$ cat src/rtl/vga_pkg.sv
// Shared constants for the VGA pattern source: pattern codes, default 640x480
// timing and moving-bar geometry.
package vga_pkg;

   localparam int COUNT_WIDTH = 10;

   localparam logic [3:0] PAT_BLACK       = 4'd0;
   localparam logic [3:0] PAT_RED         = 4'd1;
   localparam logic [3:0] PAT_GREEN       = 4'd2;
   localparam logic [3:0] PAT_BLUE        = 4'd3;
   localparam logic [3:0] PAT_CHECKER     = 4'd4;
   localparam logic [3:0] PAT_COLOUR_BARS = 4'd5;
   localparam logic [3:0] PAT_BORDER      = 4'd6;
   localparam logic [3:0] PAT_MOVING_BAR  = 4'd7;

   localparam int VIDEO_WIDTH_DEF = 3;
   localparam int TOTAL_COLS_DEF  = 800;
   localparam int TOTAL_ROWS_DEF  = 525;
   localparam int ACTIVE_COLS_DEF = 640;
   localparam int ACTIVE_ROWS_DEF = 480;

   localparam int BAR_WIDTH = 16;
   localparam int BAR_STEP  = 4;

   typedef enum logic {
      ST_IDLE = 1'b0,
      ST_RUN  = 1'b1
   } sync_state_t;

   // The bar may run past the right edge; the caller's active-region gate clips it.
   function automatic logic in_bar(input logic [COUNT_WIDTH-1:0] col,
                                   input logic [COUNT_WIDTH-1:0] bar_pos);
      logic [COUNT_WIDTH:0] bar_end;
      bar_end = {1'b0, bar_pos} + (COUNT_WIDTH+1)'(BAR_WIDTH);
      return (col >= bar_pos) && ({1'b0, col} < bar_end);
   endfunction

endpackage

$ cat src/rtl/vga_sync_counter.sv
// Free-running column/row counters with raw active-high syncs and a frame-start
// pulse, all registered from the next count so they line up with the counts.
//
// state   | meaning
// --------+------------------------------------------------------------
// ST_IDLE | just out of reset; hold (0,0) for one edge and raise syncs
// ST_RUN  | counting columns every cycle, rows on column wrap
module vga_sync_counter
   import vga_pkg::*;
#(
   parameter int TOTAL_COLS  = TOTAL_COLS_DEF,
   parameter int TOTAL_ROWS  = TOTAL_ROWS_DEF,
   parameter int ACTIVE_COLS = ACTIVE_COLS_DEF,
   parameter int ACTIVE_ROWS = ACTIVE_ROWS_DEF
) (
   input  logic                   i_Clk,
   input  logic                   i_Rst,
   output logic                   o_HSync,
   output logic                   o_VSync,
   output logic                   o_Frame_Start,
   output logic [COUNT_WIDTH-1:0] o_Col_Count,
   output logic [COUNT_WIDTH-1:0] o_Row_Count
);

   localparam logic [COUNT_WIDTH-1:0] LAST_COL = COUNT_WIDTH'(TOTAL_COLS - 1);
   localparam logic [COUNT_WIDTH-1:0] LAST_ROW = COUNT_WIDTH'(TOTAL_ROWS - 1);
   localparam logic [COUNT_WIDTH-1:0] ACT_COLS = COUNT_WIDTH'(ACTIVE_COLS);
   localparam logic [COUNT_WIDTH-1:0] ACT_ROWS = COUNT_WIDTH'(ACTIVE_ROWS);

   sync_state_t            state_q;
   sync_state_t            state_d;
   logic [COUNT_WIDTH-1:0] col_d;
   logic [COUNT_WIDTH-1:0] row_d;

   always_ff @(posedge i_Clk) begin
      if (i_Rst) begin
         state_q       <= ST_IDLE;
         o_Col_Count   <= '0;
         o_Row_Count   <= '0;
         o_HSync       <= 1'b0;
         o_VSync       <= 1'b0;
         o_Frame_Start <= 1'b0;
      end else begin
         state_q       <= state_d;
         o_Col_Count   <= col_d;
         o_Row_Count   <= row_d;
         o_HSync       <= (col_d < ACT_COLS);
         o_VSync       <= (row_d < ACT_ROWS);
         o_Frame_Start <= (col_d == '0) && (row_d == '0);
      end
   end

   always_comb begin
      state_d = state_q;
      col_d   = o_Col_Count;
      row_d   = o_Row_Count;
      case (state_q)
         ST_IDLE: begin
            state_d = ST_RUN;
            col_d   = '0;
            row_d   = '0;
         end
         ST_RUN: begin
            if (o_Col_Count == LAST_COL) begin
               col_d = '0;
               row_d = (o_Row_Count == LAST_ROW) ? '0 : o_Row_Count + 1'b1;
            end else begin
               col_d = o_Col_Count + 1'b1;
            end
         end
         default: state_d = ST_IDLE;
      endcase
   end

endmodule

$ cat src/rtl/vga_pattern_source.sv
// Timing and test-pattern video source feeding the sync-porch stage: counters
// and syncs from vga_sync_counter, frame-synchronous pattern switching, 1-cycle video.
module vga_pattern_source
   import vga_pkg::*;
#(
   parameter int VIDEO_WIDTH = VIDEO_WIDTH_DEF,
   parameter int TOTAL_COLS  = TOTAL_COLS_DEF,
   parameter int TOTAL_ROWS  = TOTAL_ROWS_DEF,
   parameter int ACTIVE_COLS = ACTIVE_COLS_DEF,
   parameter int ACTIVE_ROWS = ACTIVE_ROWS_DEF
) (
   input  logic                   i_Clk,
   input  logic                   i_Rst,
   input  logic [3:0]             i_Pattern_Sel,
   input  logic                   i_Pattern_Load,
   output logic                   o_HSync,
   output logic                   o_VSync,
   output logic [COUNT_WIDTH-1:0] o_Col_Count,
   output logic [COUNT_WIDTH-1:0] o_Row_Count,
   output logic                   o_Frame_Start,
   output logic [VIDEO_WIDTH-1:0] o_Red_Video,
   output logic [VIDEO_WIDTH-1:0] o_Grn_Video,
   output logic [VIDEO_WIDTH-1:0] o_Blu_Video
);

   localparam logic [COUNT_WIDTH-1:0] ACT_COLS    = COUNT_WIDTH'(ACTIVE_COLS);
   localparam logic [COUNT_WIDTH-1:0] ACT_ROWS    = COUNT_WIDTH'(ACTIVE_ROWS);
   localparam logic [COUNT_WIDTH-1:0] ACT_COLS_M1 = COUNT_WIDTH'(ACTIVE_COLS - 1);
   localparam logic [COUNT_WIDTH-1:0] ACT_ROWS_M1 = COUNT_WIDTH'(ACTIVE_ROWS - 1);
   localparam logic [COUNT_WIDTH-1:0] SEG_LAST    = COUNT_WIDTH'(ACTIVE_COLS / 8 - 1);

   logic [3:0]             pending_q;
   logic [3:0]             pending_d;
   logic [3:0]             active_q;
   logic [3:0]             pat_eff;
   logic [COUNT_WIDTH-1:0] bar_q;
   logic [COUNT_WIDTH-1:0] bar_eff;
   logic [COUNT_WIDTH:0]   bar_sum;
   logic [COUNT_WIDTH-1:0] seg_q;
   logic [COUNT_WIDTH-1:0] seg_eff;
   logic [COUNT_WIDTH-1:0] seg_d;
   logic [2:0]             idx_q;
   logic [2:0]             idx_eff;
   logic [2:0]             idx_d;
   logic                   in_active;
   logic                   px_r;
   logic                   px_g;
   logic                   px_b;
   logic                   white;

   vga_sync_counter #(
      .TOTAL_COLS  (TOTAL_COLS),
      .TOTAL_ROWS  (TOTAL_ROWS),
      .ACTIVE_COLS (ACTIVE_COLS),
      .ACTIVE_ROWS (ACTIVE_ROWS)
   ) u_sync_counter (
      .i_Clk         (i_Clk),
      .i_Rst         (i_Rst),
      .o_HSync       (o_HSync),
      .o_VSync       (o_VSync),
      .o_Frame_Start (o_Frame_Start),
      .o_Col_Count   (o_Col_Count),
      .o_Row_Count   (o_Row_Count)
   );

   // On the frame-start cycle the pending pattern and new bar position are
   // already in effect, so pixel (0,0) is drawn with the new frame's settings.
   always_comb begin
      pending_d = pending_q;
      if (i_Pattern_Load) begin
         pending_d = i_Pattern_Sel;
      end

      pat_eff = active_q;
      bar_eff = bar_q;
      bar_sum = {1'b0, bar_q} + (COUNT_WIDTH+1)'(BAR_STEP);
      if (o_Frame_Start) begin
         pat_eff = pending_q;
         if ((pending_q == PAT_MOVING_BAR) && (active_q != PAT_MOVING_BAR)) begin
            bar_eff = '0;
         end else if (bar_sum >= (COUNT_WIDTH+1)'(ACTIVE_COLS)) begin
            bar_eff = '0;
         end else begin
            bar_eff = bar_sum[COUNT_WIDTH-1:0];
         end
      end
   end

   // Colour-bar segment tracker; forced back to bar 0 whenever col is 0.
   always_comb begin
      seg_eff = (o_Col_Count == '0) ? '0 : seg_q;
      idx_eff = (o_Col_Count == '0) ? '0 : idx_q;
      if (seg_eff == SEG_LAST) begin
         seg_d = '0;
         idx_d = idx_eff + 1'b1;
      end else begin
         seg_d = seg_eff + 1'b1;
         idx_d = idx_eff;
      end
   end

   always_comb begin
      px_r      = 1'b0;
      px_g      = 1'b0;
      px_b      = 1'b0;
      white     = 1'b0;
      in_active = (o_Col_Count < ACT_COLS) && (o_Row_Count < ACT_ROWS);
      case (pat_eff)
         PAT_RED:         px_r = 1'b1;
         PAT_GREEN:       px_g = 1'b1;
         PAT_BLUE:        px_b = 1'b1;
         PAT_CHECKER:     white = o_Col_Count[5] ^ o_Row_Count[5];
         PAT_COLOUR_BARS: {px_r, px_g, px_b} = ~idx_eff;
         PAT_BORDER:      white = (o_Row_Count == '0) || (o_Row_Count == ACT_ROWS_M1) ||
                                  (o_Col_Count == '0) || (o_Col_Count == ACT_COLS_M1);
         PAT_MOVING_BAR:  white = in_bar(o_Col_Count, bar_eff);
         default:         white = 1'b0;
      endcase
      if (white) begin
         px_r = 1'b1;
         px_g = 1'b1;
         px_b = 1'b1;
      end
      if (!in_active) begin
         px_r = 1'b0;
         px_g = 1'b0;
         px_b = 1'b0;
      end
   end

   always_ff @(posedge i_Clk) begin
      if (i_Rst) begin
         pending_q   <= PAT_BLACK;
         active_q    <= PAT_BLACK;
         bar_q       <= '0;
         seg_q       <= '0;
         idx_q       <= '0;
         o_Red_Video <= '0;
         o_Grn_Video <= '0;
         o_Blu_Video <= '0;
      end else begin
         pending_q   <= pending_d;
         active_q    <= pat_eff;
         bar_q       <= bar_eff;
         seg_q       <= seg_d;
         idx_q       <= idx_d;
         o_Red_Video <= px_r ? '1 : '0;
         o_Grn_Video <= px_g ? '1 : '0;
         o_Blu_Video <= px_b ? '1 : '0;
      end
   end

endmodule

$ cat config.mk
export PLATFORM = asap7
export DESIGN_NAME = vga_pattern_source
export DESIGN_NICKNAME = d
export VERILOG_FILES = /design/src/rtl/vga_pkg.sv /design/src/rtl/vga_sync_counter.sv /design/src/rtl/vga_pattern_source.sv
export SDC_FILE = /design/constraint.sdc
export NUM_CORES = 1
export LEC_CHECK = 0
export BUFFER_PORTS_ARGS = -buffer_cell BUFx2_ASAP7_75t_R
export CAP_MARGIN = 5
export CORE_MARGIN = 1
export CORE_UTILIZATION = 35
export CORNER = BC
export DETAILED_ROUTE_END_ITERATION = 8
export PLACE_DENSITY = 0.58
export SYNTH_ARGS = -nofsm -noshare
export SYNTH_HDL_FRONTEND = slang
export SYNTH_SLANG_ARGS = --single-unit
$ cat constraint.sdc
# times in ps, capacitances in fF
create_clock -name i_Clk -period 841 [get_ports i_Clk]
set_input_delay 168.2 -clock i_Clk [delete_from_list [all_inputs] [get_ports i_Clk]]
set_output_delay 168.2 -clock i_Clk [all_outputs]
set_load 10 [all_outputs]
Yosys cells after proc, flatten, opt, wreduce, memory -nomap -nowiden --
Cells that the tools add are included.
Operators by class: add/subtract/negate cells 6, order comparisons 7, equal/unequal tests 14, muxes and demuxes 26, bitwise logic cells 3, reduce and logical (&&, ||, !) cells 12
Operators by type and width (number):
- 10-bit two-way mux | 7
- 10-bit logical NOT | 4
- 10-bit one-hot mux with 2 select lines | 2
- 10-bit by 1-bit adder with 10-bit output (second input constant) | 3
- 10-bit equality test (second input constant) | 3
- 4-bit by 3-bit equality test with 1-bit output (second input constant) | 5
- 10-bit < comparator (second input constant) | 2
- 10-bit by 9-bit < comparator with 1-bit output (second input constant) | 2
- 3-bit two-way mux | 5
- 10-bit by 3-bit adder with 11-bit output (second input constant) | 1
- 10-bit by 5-bit adder with 11-bit output (second input constant) | 1
- 11-bit by 10-bit greater-or-equal comparator with 1-bit output (second input constant) | 1
- 10-bit by 11-bit < comparator with 1-bit output | 1
- 10-bit by 7-bit equality test with 1-bit output (second input constant) | 1
- 10-bit by 9-bit equality test with 1-bit output (second input constant) | 1
- 10-bit greater-or-equal comparator | 1
- 4-bit by 2-bit equality test with 1-bit output (second input constant) | 2
- 1-bit two-way mux | 7
- 1-bit one-hot mux with 2 select lines | 3
- 4-bit by 1-bit equality test with 1-bit output (second input constant) | 1
- 1-bit logical AND | 4
- 4-bit two-way mux | 1
- 4-bit by 3-bit != test with 1-bit output (second input constant) | 1
- 3-bit by 1-bit adder with 3-bit output (second input constant) | 1
- 6 further kinds | 8
Word-level totals: bits in registers 64, input port bits 7, output and inout port bits 32

Longest topological paths before layout --
Gate-level depths: netlist (run 1).
word-level depth 12, mapped depth 12, depth with buffers taken out 10

Hierarchy --
A second synthesis (run 1) with hierarchy kept.
Second synthesis, totals: cell total of the unflattened synthesis 455, area, all modules 55.477 µm²
By module, submodules not included:
- vga_pattern_source | instances 1, cells each 301, area an instance 36.552 µm²
- vga_sync_counter | instances 1, cells each 154, area an instance 18.925 µm²

Worst setup path after synthesis (run 1) --
OpenSTA, ideal clock, no wires.
path kind input -> register, from input i_Rst, to register o_Red_Video[1], setup time 15.0 ps, arrival 340.9 ps, required time 826.0 ps, setup slack 485.2 ps, cell stages on the path 9, buffers on the path 1, cells stage by stage BUFx2 > INVx1 > AND3x1 > OA21x2 > AND3x1 > AND4x1 > OA221x2 > AO33x2 > OR2x2
RTL lines:
- start: declaration | RTL line vga_pattern_source.sv:13 | input logic i_Rst,
- end signal: assignment | RTL line vga_pattern_source.sv:147 | o_Red_Video <= px_r ? '1 : '0;
- end: declaration | RTL line vga_pattern_source.sv:21 | output logic [VIDEO_WIDTH-1:0] o_Red_Video,

Worst setup path after layout (run 1) --
from register u_sync_counter.o_Frame_Start, to output o_Frame_Start
RTL lines:
- start: declaration | RTL line vga_sync_counter.sv:20 | output logic o_Frame_Start,
- start signal: assignment | RTL line vga_sync_counter.sv:49 | o_Frame_Start <= (col_d == '0) && (row_d == '0);
- end: declaration | RTL line vga_pattern_source.sv:20 | output logic o_Frame_Start,
No word-level cell between the ends.

==> impl_metrics.csv, run 1 <==
group,metric,value,unit
status,outcome,"finished clean",
worst_setup_path,cp.depth,2,
finish,fillers,718,
routing,num_vias,3780,
yosys,synth_area,52.11,sq um
sta,worst_slew_pin_slew,100.4,ps
worst_setup_path,worstPathRequired,673,ps
min_path,whs_path_depth,2,
power_and_ir_drop,power_density,3959,mW/mm^2
floorplan,ios,39,
worst_setup_path,slowest_stage,"DFFHQNx1",
clock_network,cts_hold_buf,0,
routing,drt-initial-drc-count,111,
job,drv_cap,0,
floorplan,die_h,14.20,um
routing,drc_errors,0,
clock_network,clock_sinks,58,
routing,dr.pass1.iters,4,
yosys,yosysUniqueCellTypes,35,
yosys,synth-main-ff-cell,"DFFHQNx1",
worst_setup_path,cp.arrival,207,ps
worst_setup_path,crit_path_max_incr_delay,70,ps
yosys,synth_seq_area_share,32.46,%
floorplan,dieArea,201.7,sq um
finish,final_common_cell,"INVx1",
finish,antenna_cells,0,
worst_setup_path,crit_buf_inv,2,
clock_network,cts_made_buffers,9,
yosys,postSynth.asyncResetShare,0,%
sta,finalCritPeriodShare,44.58,%
routing,viasPerCell,6.750,
clock_network,path_clk_slew,16,ps
place,dp_hpwl,764.9,um
clock_network,cts_setup_buffers,0,
finish,drive_above_1_share,32.84,%
finish,layout_common_cells,"INVx1 (62), DFFHQNx1 (58), AND3x1 (40)",
place,gp_congestion,0.5215,
clock_network,cts.htree.levels,3,
finish,final_area,57.20,sq um
worst_setup_path,critical_path.max_fanout,13,
worst_setup_path,r2r_end,"o_Red_Video[1]",
clock_network,clockBufferDepth,2,
sta,fin_crit,374.9,ps
min_path,min_to,"bar_q[0]",
finish,nNetsFinal,474,
global_routing,grt_pass1_wl,1596,um
clock_network,cts_tree,"done",
sta,slew_viol_final,0,
global_routing,grt_use_total,6.342,%
global_routing,grt_overflow_total,0,
finish,synthToLayoutAreaGrowth,9.765,%
yosys,syn-num-nets,453,
worst_setup_path,crit_type,"reg -> out",
clock_network,root_buffer,"BUFx4",
sta,tns,0,ps
worst_setup_path,rr_worst_depth,10,
global_routing,grt_max_degree,20,
clock_network,insertion_delay,46,ps
sta,finClkSkew,2.975,ps
worst_setup_path,regToRegSetupSlack,475,ps
floorplan,core.rowCount,44,
routing,routedWlPerCell,1.796,um
worst_setup_path,regToRegStartpoint,"u_sync_counter.o_Frame_Start",
sta,finalSetupViolations,0,
sta,hold_viol_final,0,
routing,ant_nets,0,
floorplan,core,144.3,sq um
min_path,min_path_type,"reg -> reg",
yosys,ys_seq_elements,58,
yosys,avgSynthCellArea,0.1168,sq um
yosys,syn_inst,446,
floorplan,initial_core_util,36.10,%
worst_setup_path,crit_path_start_kind,"flip-flop",
sta,relSlewSlack,68.63,%
sta,grt_setup_unrepaired,"false",
place,placed_cell_area,55.29,sq um
power_and_ir_drop,p_leak,38.26,nW
global_routing,grt_pass1_vias,3431,
place,io_buffers,38,
min_path,worstHoldStart,"bar_q[0]",
worst_setup_path,critical-path-top-delay-family,"buffers and inverters",
worst_setup_path,crit_chain,"INVx1 > BUFx2",
routing,routed_wl,1006,um
yosys,yosysWarnings,1,
sta,fmax,2667,MHz
power_and_ir_drop,peakVddDrop,0.001055,V
clock_network,cts_resized,0,
worst_setup_path,end_kind,"output pin",
floorplan,die_w,14.20,um
## sequential cells by signal, indices dropped and copies added, names as in the netlist
register / count
pending_q: 4
idx_q: 3
o_Grn_Video: 1
u_sync_counter.o_Row_Count: 10
u_sync_counter.o_Frame_Start: 1
u_sync_counter.state_q: 1
seg_q: 10
active_q: 4
o_Red_Video: 1
u_sync_counter.o_Col_Count: 10
o_Blu_Video: 1
u_sync_counter.o_VSync: 1
u_sync_counter.o_HSync: 1
bar_q: 10
## metrics by stage
stage	setup WS [ps]	hold slack [ps]	utilization, %	instances	total power [mW]
6_report	466.1	43.27	39.63	560	0.2264
5_1_grt	456.3	43.93	39.63	560	0.2327
4_1_cts	465.6	43.09	39.63	560	0.2282
3_5_place_dp	418.2	42.28	38.30	544	0.1376
3_3_place_gp	421.1	41.90	38.30	544	0.1376
2_1_floorplan	485.2	39.82	-	446	0.1348
## synthesized netlist by cell type (3+ instances only)
cell type,number,area (sq um)
AND2x2,24,2.100
AND3x1,40,3.499
AND4x1,15,1.531
AO21x1,22,1.925
AOI21x1,3,0.3499
BUFx2,24,1.750
BUFx3,3,0.2624
DFFHQNx1,58,16.91
INVx1,62,2.712
MAJx2,6,0.7873
NAND2x1,27,2.362
NOR2x1,22,1.925
OA211x2,11,1.283
OA21x2,14,1.429
OAI21x1,10,1.166
OR2x2,19,1.662
OR3x1,32,2.799
OR4x1,10,1.021
OR5x1,5,0.5832
XNOR2x2,14,2.245
XOR2x2,6,0.9623
## worst min-delay path, delay by kind of cell (launching register included)
| family | cells | cell delay [ps] |
|---|---|---|
| flops | 1 | 36 |
| simple gates | 1 | 12 |
| buf+inv | 1 | 8 |
## layer usage
layer,wire length (um),up-vias,track usage (%)
M1,-,1546,-
M2,420,2040,14.68
M3,475,164,11.72
M4,81,30,2.446
M5,28,0,2.217
M6,0,0,0
M7,0,-,0
## worst max path at each step
| stage | from | endpoint | slack (ps) |
|---|---|---|---|
| 2_1_floorplan | i_Rst | o_Red_Video[1] | 485 |
| 3_3_place_gp | i_Rst | o_Red_Video[1] | 421 |
| 3_5_place_dp | i_Rst | o_Red_Video[1] | 418 |
| 4_1_cts | u_sync_counter.o_Frame_Start | o_Frame_Start | 466 |
| 5_1_grt | u_sync_counter.o_Frame_Start | o_Frame_Start | 456 |
| 6_report | u_sync_counter.o_Frame_Start | o_Frame_Start | 466 |
## cell families (layout without fill, tap and decap cells)
group | count (synthesis) | in the layout | share of synthesized area (%)
buffers and inverters | 90 | 116 | 9.345
and+or+nand+nor | 199 | 199 | 34.70
adders and majority gates | 6 | 6 | 1.511
xor gates and xnor gates | 22 | 22 | 6.827
AOI/OAI and AO/OA | 71 | 71 | 15.17
DFF | 58 | 58 | 32.46
## cell type report
class | count | area, sq um | area share (%)
Clock buffer | 14 | 1.735 | 3.033
Clock inverter | 2 | 0.1750 | 0.3059
Inverter | 62 | 2.712 | 4.741
Multi-Input combinational cell | 298 | 30.33 | 53.02
Sequential cell | 58 | 16.91 | 29.57
Tap cell | 88 | 2.566 | 4.486
Timing Repair Buffer | 38 | 2.770 | 4.843
## where the power goes
part	total (mW)	leakage [nW]	internal (mW)	switching, mW
combinational	0.0250	27.3	0.00957	0.0154
clock	0.0925	1.53	0.0514	0.0411
sequential	0.109	9.47	0.106	0.00263
No activity file was read; power rests on OpenSTA's default activity.
==> run 2, diff against run 1 <==
--- a/config.mk
+++ b/config.mk
@@ -5,13 +5,14 @@
 export SDC_FILE = /design/constraint.sdc
 export NUM_CORES = 1
 export LEC_CHECK = 0
+export ABC_AREA = 1
 export BUFFER_PORTS_ARGS = -buffer_cell BUFx2_ASAP7_75t_R
 export CAP_MARGIN = 5
 export CORE_MARGIN = 1
 export CORE_UTILIZATION = 35
 export CORNER = BC
 export DETAILED_ROUTE_END_ITERATION = 8
-export PLACE_DENSITY = 0.58
+export PLACE_DENSITY = 0.6
 export SYNTH_ARGS = -nofsm -noshare
 export SYNTH_HDL_FRONTEND = slang
 export SYNTH_SLANG_ARGS = --single-unit
==> constraint.sdc (replaced) <==
# times in ps, capacitances in fF
create_clock -name i_Clk -period 337 [get_ports i_Clk]
set_input_delay 67.4 -clock i_Clk [delete_from_list [all_inputs] [get_ports i_Clk]]
set_output_delay 67.4 -clock i_Clk [all_outputs]
set_load 10 [all_outputs]
==> run 2 against run 1 <==
- first-iteration DRC count is 48% lower
- area after synthesis is 7.4% higher
- clock power is 130% higher
- combinational power is 130% higher
- sequential cell count stayed put
- worst hold slack worse by 7.1 ps
- synthesized cell count is 6.1% higher
- register-to-register slack worse by 430 ps
- worst setup slack worse by 420 ps
- non-clock buffer count is 4 higher
- global-route usage is 0.27 points lower
==> impl_metrics.csv, run 2 <==
group,metric,value,unit
yosys,postSynth.asyncResetShare,0,%
finish,drive_above_1_share,31.70,%
global_routing,grt_pass1_vias,3655,
routing,num_vias,3716,
sta,finalSetupViolations,0,
power_and_ir_drop,power_density,8760,mW/mm^2
finish,layout_common_cells,"INVx1 (68), DFFHQNx1 (58), NOR2x1 (55)",
clock_network,clockBufferDepth,2,
clock_network,cts_hold_buf,0,
finish,nNetsFinal,514,
sta,finClkSkew,2.411,ps
place,placed_cells,588,
place,dp_hpwl,792,um
finish,antenna_cells,0,
yosys,synth_area_leaders,"DFFHQNx1 (30%), NOR2x1 (8.6%), NAND2x1 (6.1%), AOI21x1 (5.6%), INVx1 (5.3%)",
clock_network,cts_setup_buffers,0,
sta,hold_viol_final,0,
global_routing,grt_overflow_total,0,
routing,viasPerCell,6.163,
global_routing,grt_max_degree,18,
sta,finalCritPeriodShare,85.93,%
sta,grt_setup_unrepaired,"false",
finish,fillers,786,
sta,relSlewSlack,65.85,%
yosys,syn_inst,473,
global_routing,grt_use_total,6.076,%
worst_setup_path,slowest_stage,"DFFHQNx1",
yosys,synthTopCellsByCount,"INVx1 (68), DFFHQNx1 (58), NOR2x1 (55), NAND2x1 (39), AOI21x1 (27)",
min_path,worstHoldStart,"i_Pattern_Sel[1]",
clock_network,insertion_delay,46,ps
routing,dr_wl_m4,59,um
sta,slew_viol_final,0,
power_and_ir_drop,p_comb_share,10.8,%
worst_setup_path,crit_path_max_incr_delay,53,ps
finish,final_common_cell,"INVx1",
worst_setup_path,cp.arrival,324,ps
clock_network,clock_sinks,58,
routing,drc_errors,0,
global_routing,grt_pass1_wl,1674,um
routing,routedWlPerCell,1.633,um
yosys,synth_area,55.94,sq um
worst_setup_path,critical_path.max_fanout,10,
status,outcome,"finished clean",
routing,m2_length,431,um
worst_setup_path,end_kind,"flip-flop",
floorplan,dieArea,214.4,sq um
floorplan,ios,39,
power_and_ir_drop,p_sw,137.9,uW
clock_network,cts_tree,"done",
floorplan,die_w,14.64,um
clock_network,cts_made_buffers,9,
yosys,yosysWarnings,1,
sta,tns,0,ps
min_path,min_path_type,"in -> reg",
sta,fin_crit,289.6,ps
worst_setup_path,startpoint,"bar_q[6]",
worst_setup_path,cpMostUsedCell,"AOI21x1",
sta,fmax,3453,MHz
worst_setup_path,worstPathRequired,372,ps
yosys,syn-num-nets,480,
yosys,ys_seq_elements,58,
worst_setup_path,regToRegStartpoint,"bar_q[6]",
finish,stdcell_count,603,
routing,ant_nets,0,
power_and_ir_drop,pwr-share-clk,39.4,%
power_and_ir_drop,peakVddDrop,0.001753,V
place,gp_congestion,0.5350,
power_and_ir_drop,internal-power,403.7,uW
clock_network,path_clk_slew,15,ps
power_and_ir_drop,p_seq_share,49.7,%
floorplan,core,156.3,sq um
yosys,synth-main-ff-cell,"DFFHQNx1",
worst_setup_path,crit_path_start_kind,"flip-flop",
clock_network,cts.htree.levels,3,
routing,wl_m3,465,um
power_and_ir_drop,p_leak,39.38,nW
yosys,synth.most_common_cell,"INVx1",
worst_setup_path,crit_type,"reg -> reg",
clock_network,cts_resized,0,
finish,synthToLayoutAreaGrowth,10.53,%
yosys,synth_top_area_cell,"DFFHQNx1",
floorplan,initial_core_util,35.80,%
yosys,yosysUniqueCellTypes,36,
clock_network,root_buffer,"BUFx4",
yosys,avgSynthCellArea,0.1183,sq um
routing,dr.pass1.iters,3,
yosys,synth_top_cell_area_share,30.23,%
floorplan,core.rowCount,46,
routing,drt-initial-drc-count,58,
power_and_ir_drop,swShare,25.47,%
sta,worst_slew_pin_slew,109.3,ps
yosys,synth_seq_area_share,30.23,%
job,drv_cap,0,
worst_setup_path,crit_chain,"NOR3x1 > AOI21x1 > AOI21x1 > OAI21x1 > BUFx3 > NAND3x1 > NAND2x1 > NAND2x1 > NAND2x1 > AOI21x1 > AOI21x1 > OAI21x1 > AOI21x1 > AOI21x1 > AOI21x1",
floorplan,die_h,14.64,um
routing,routed_wl,985,um
place,io_buffers,38,
run 2: changes by cell type after synthesis, moves of 8 or more:
cell / delta
BUFx2: -12
AND3x1: -14
NOR2x1: +33
OR2x2: -16
AND4x1: -10
INVx2: +12
AOI21x1: +24
OA211x2: -8
XNOR2x2: -12
OR3x1: -32
NAND2x2: +9
NAND3x1: +8
NAND2x1: +12
run 2: power groups by stage:
stage | registers, mW | logic (mW) | clock network (mW)
2_1_floorplan | 0.277 | 0.0524 | 0
3_3_place_gp | 0.278 | 0.0588 | 0
3_5_place_dp | 0.278 | 0.0590 | 0
4_1_cts | 0.270 | 0.0591 | 0.217
5_1_grt | 0.270 | 0.0614 | 0.225
6_report | 0.269 | 0.0587 | 0.214
run 2: layer usage:
layer  up-vias  part of all wire (%)  track usage, %
M1        1587                     -               -
M2        1980                    44           13.55
M3         124                    47           11.85
M4          25                   6.0           1.787
M5           0                   2.9           2.463
M6           0                     0               0
M7           -                     0               0
run 2: final timing paths:
kind	end	slack, ps	cells after the start
setup reg to reg	o_Blu_Video[1]	47	15
hold reg to reg	seg_q[1]	39	1
hold / removal	pending_q[1]	36	2
setup / recovery	o_Blu_Video[1]	47	15
run 2: cells by family after synthesis:
kind of cell / synth area share (%)
flip-flops: 30.23
XOR/XNOR: 4.300
AND/OR/NAND/NOR: 37.45
buffers and inverters: 9.773
adder cells (fa/ha/maj): 0.4691
AO/OA/AOI/OAI: 17.77
run 2: worst max-delay path: cells and delay by family (launching register included):
family / cells / cell delay (ps)
AO/OA/AOI/OAI: 9 / 123
AND/OR/NAND/NOR: 5 / 67
flip-flops: 1 / 53
buffers and inverters: 1 / 30
run 2: layout make-up:
class | count | area, sq um | area share [%]
repair buffers | 42 | 3.120 | 5.046
inverters | 82 | 3.835 | 6.201
well taps | 92 | 2.683 | 4.339
flip-flops and latches | 58 | 16.91 | 27.35
clock buffers | 14 | 1.648 | 2.664
clock inverters | 1 | 0.07290 | 0.1179
multi-input cells | 314 | 33.56 | 54.28
run 2: stage by stage:
stage | util [%] | setup WS, ps | hold WS (ps) | power, mW | cell area [sq um]
4_1_cts | 39.57 | 48.29 | 34.28 | 0.5456 | 61.83
2_1_floorplan | - | 57.82 | 39.12 | 0.3295 | 55.94
3_3_place_gp | 38.47 | 50.27 | 40.48 | 0.3369 | 60.11
3_5_place_dp | 38.47 | 46.30 | 40.97 | 0.3372 | 60.11
6_report | 39.57 | 47.43 | 36.21 | 0.5416 | 61.83
5_1_grt | 39.57 | 32.75 | 32.89 | 0.5562 | 61.83
==> run 3, diff against run 2 <==
--- a/config.mk
+++ b/config.mk
@@ -9,10 +9,10 @@
 export BUFFER_PORTS_ARGS = -buffer_cell BUFx2_ASAP7_75t_R
 export CAP_MARGIN = 5
 export CORE_MARGIN = 1
-export CORE_UTILIZATION = 35
+export CORE_UTILIZATION = 50
 export CORNER = BC
 export DETAILED_ROUTE_END_ITERATION = 8
-export PLACE_DENSITY = 0.6
+export PLACE_DENSITY = 0.77
 export SYNTH_ARGS = -nofsm -noshare
 export SYNTH_HDL_FRONTEND = slang
 export SYNTH_SLANG_ARGS = --single-unit
==> run 3 against run 2 <==
- cell count shrank 2.5%
- first-iteration DRC count is 52% higher
- largest power group unchanged
- core utilization increased by 17 points
==> impl_metrics.csv, run 3 (same netlist as run 2, synthesis figures left out) <==
group,metric,value,unit
clock_network,insertion_delay,47,ps
floorplan,die_w,12.58,um
finish,layout_common_cells,"INVx1 (68), DFFHQNx1 (58), NOR2x1 (55)",
sta,slew_viol_final,0,
sta,relSlewSlack,67.28,%
status,outcome,"finished clean",
place,gp_congestion,0.5336,
power_and_ir_drop,power_density,9059,mW/mm^2
sta,tns,0,ps
worst_setup_path,critical_path.max_fanout,9,
place,placed_cells,572,
clock_network,cts.htree.levels,3,
routing,dr_wl_m4,80,um
power_and_ir_drop,peakVddDrop,0.003097,V
sta,grt_setup_unrepaired,"false",
routing,num_vias,3799,
floorplan,dieArea,158.2,sq um
finish,nNetsFinal,514,
global_routing,grt_max_degree,18,
routing,wl_m3,475,um
worst_setup_path,end_kind,"flip-flop",
sta,fmax,3434,MHz
global_routing,grt_use_total,7.758,%
sta,finClkSkew,3.715,ps
finish,synthToLayoutAreaGrowth,10.01,%
min_path,whs_path_depth,2,
worst_setup_path,crit_type,"reg -> reg",
clock_network,root_buffer,"BUFx2",
sta,finalCritPeriodShare,86.42,%
finish,antenna_cells,0,
routing,top_layer,"M5",
routing,routed_wl,966,um
job,drv_cap,0,
global_routing,grt_pass1_vias,3718,
floorplan,core,108.0,sq um
sta,finalSetupViolations,0,
routing,m2_length,381,um
routing,drt-initial-drc-count,88,
routing,drc_errors,0,
routing,dr.pass1.iters,4,
finish,stdcell_count,588,
floorplan,ios,39,
clock_network,cts_tree,"done",
clock_network,path_clk_slew,23,ps
global_routing,grt_pass1_wl,1630,um
finish,final_common_cell,"INVx1",
worst_setup_path,worstPathRequired,376,ps
routing,ant_nets,0,
sta,fin_crit,291.2,ps
clock_network,cts_resized,0,
clock_network,clock_sinks,58,
clock_network,clockBufferDepth,2,
clock_network,cts_hold_buf,0,
place,dp_hpwl,775.9,um
floorplan,initial_core_util,51.78,%
sta,hold_viol_final,0,
sta,whs,33.48,ps
global_routing,grt_overflow_total,0,
clock_network,cts_setup_buffers,0,
finish,drive_above_1_share,31.84,%
worst_setup_path,rr_worst_depth,11,
floorplan,die_h,12.58,um
floorplan,core.rowCount,38,
routing,viasPerCell,6.461,
worst_setup_path,cp.arrival,331,ps
sta,worst_slew_pin_slew,104.7,ps
min_path,min_path_type,"in -> reg",
worst_setup_path,crit_path_start_kind,"flip-flop",
power_and_ir_drop,p_leak,39.55,nW
clock_network,cts_made_buffers,9,
routing,routedWlPerCell,1.643,um
place,io_buffers,38,
[run 3: path summary, 6_finish.rpt]
| path | from | end | slack (ps) |
|---|---|---|---|
| max | u_sync_counter.o_Col_Count[7] | idx_q[2] | 46 |
| min | i_Pattern_Sel[2] | pending_q[2] | 33 |
| max reg2reg | u_sync_counter.o_Col_Count[7] | idx_q[2] | 46 |
| min reg2reg | seg_q[0] | seg_q[1] | 40 |
[run 3: per-layer routing]
metal  global-route usage [%]  vias up
M6                          0        0
M1                          -     1588
M7                          0        -
M5                      2.952        0
M2                      16.82     2015
M4                      2.392       31
M3                      15.68      165
[run 3: worst max-delay path, stage by stage (launching register included)]
cell and delay, ps:
DFFHQNx1 61, NAND2x2 14, OR4x1 27, OR5x1 51, AND3x2 25, NAND2x2 15
NOR2x2 13, NAND2x2 18, NOR2x2 12, AND2x4 17, AOI21x1 8, OA21x2 18
[run 3: power by group]
part	total, mW	switching, mW	internal [mW]
combinational	0.0585	0.0385	0.0200
clock	0.231	0.103	0.128
sequential	0.268	0.00496	0.263
total	0.558	0.147	0.411
[run 3: cell type report]
cell class	count	area, sq um
Clock inverter	2	0.1458
Inverter	82	3.835
Sequential cell	58	16.91
Tap cell	76	2.216
Clock buffer	14	1.750
Multi-Input combinational cell	314	33.56
Fill cell	560	46.50
Timing Repair Buffer	42	3.120
[run 3: per-stage QoR]
stage | power, mW | area [sq um] | worst slack [ps] | utilization (%)
finish | 0.5575 | 61.54 | 45.76 | 56.96
global route | 0.5718 | 61.54 | 35.10 | 56.96
CTS | 0.5589 | 61.54 | 47.92 | 56.96
detailed placement | 0.3370 | 59.65 | 45.67 | 55.21
global placement | 0.3364 | 59.65 | 52.63 | 55.21
floorplan | 0.3295 | 55.94 | 57.82 | -
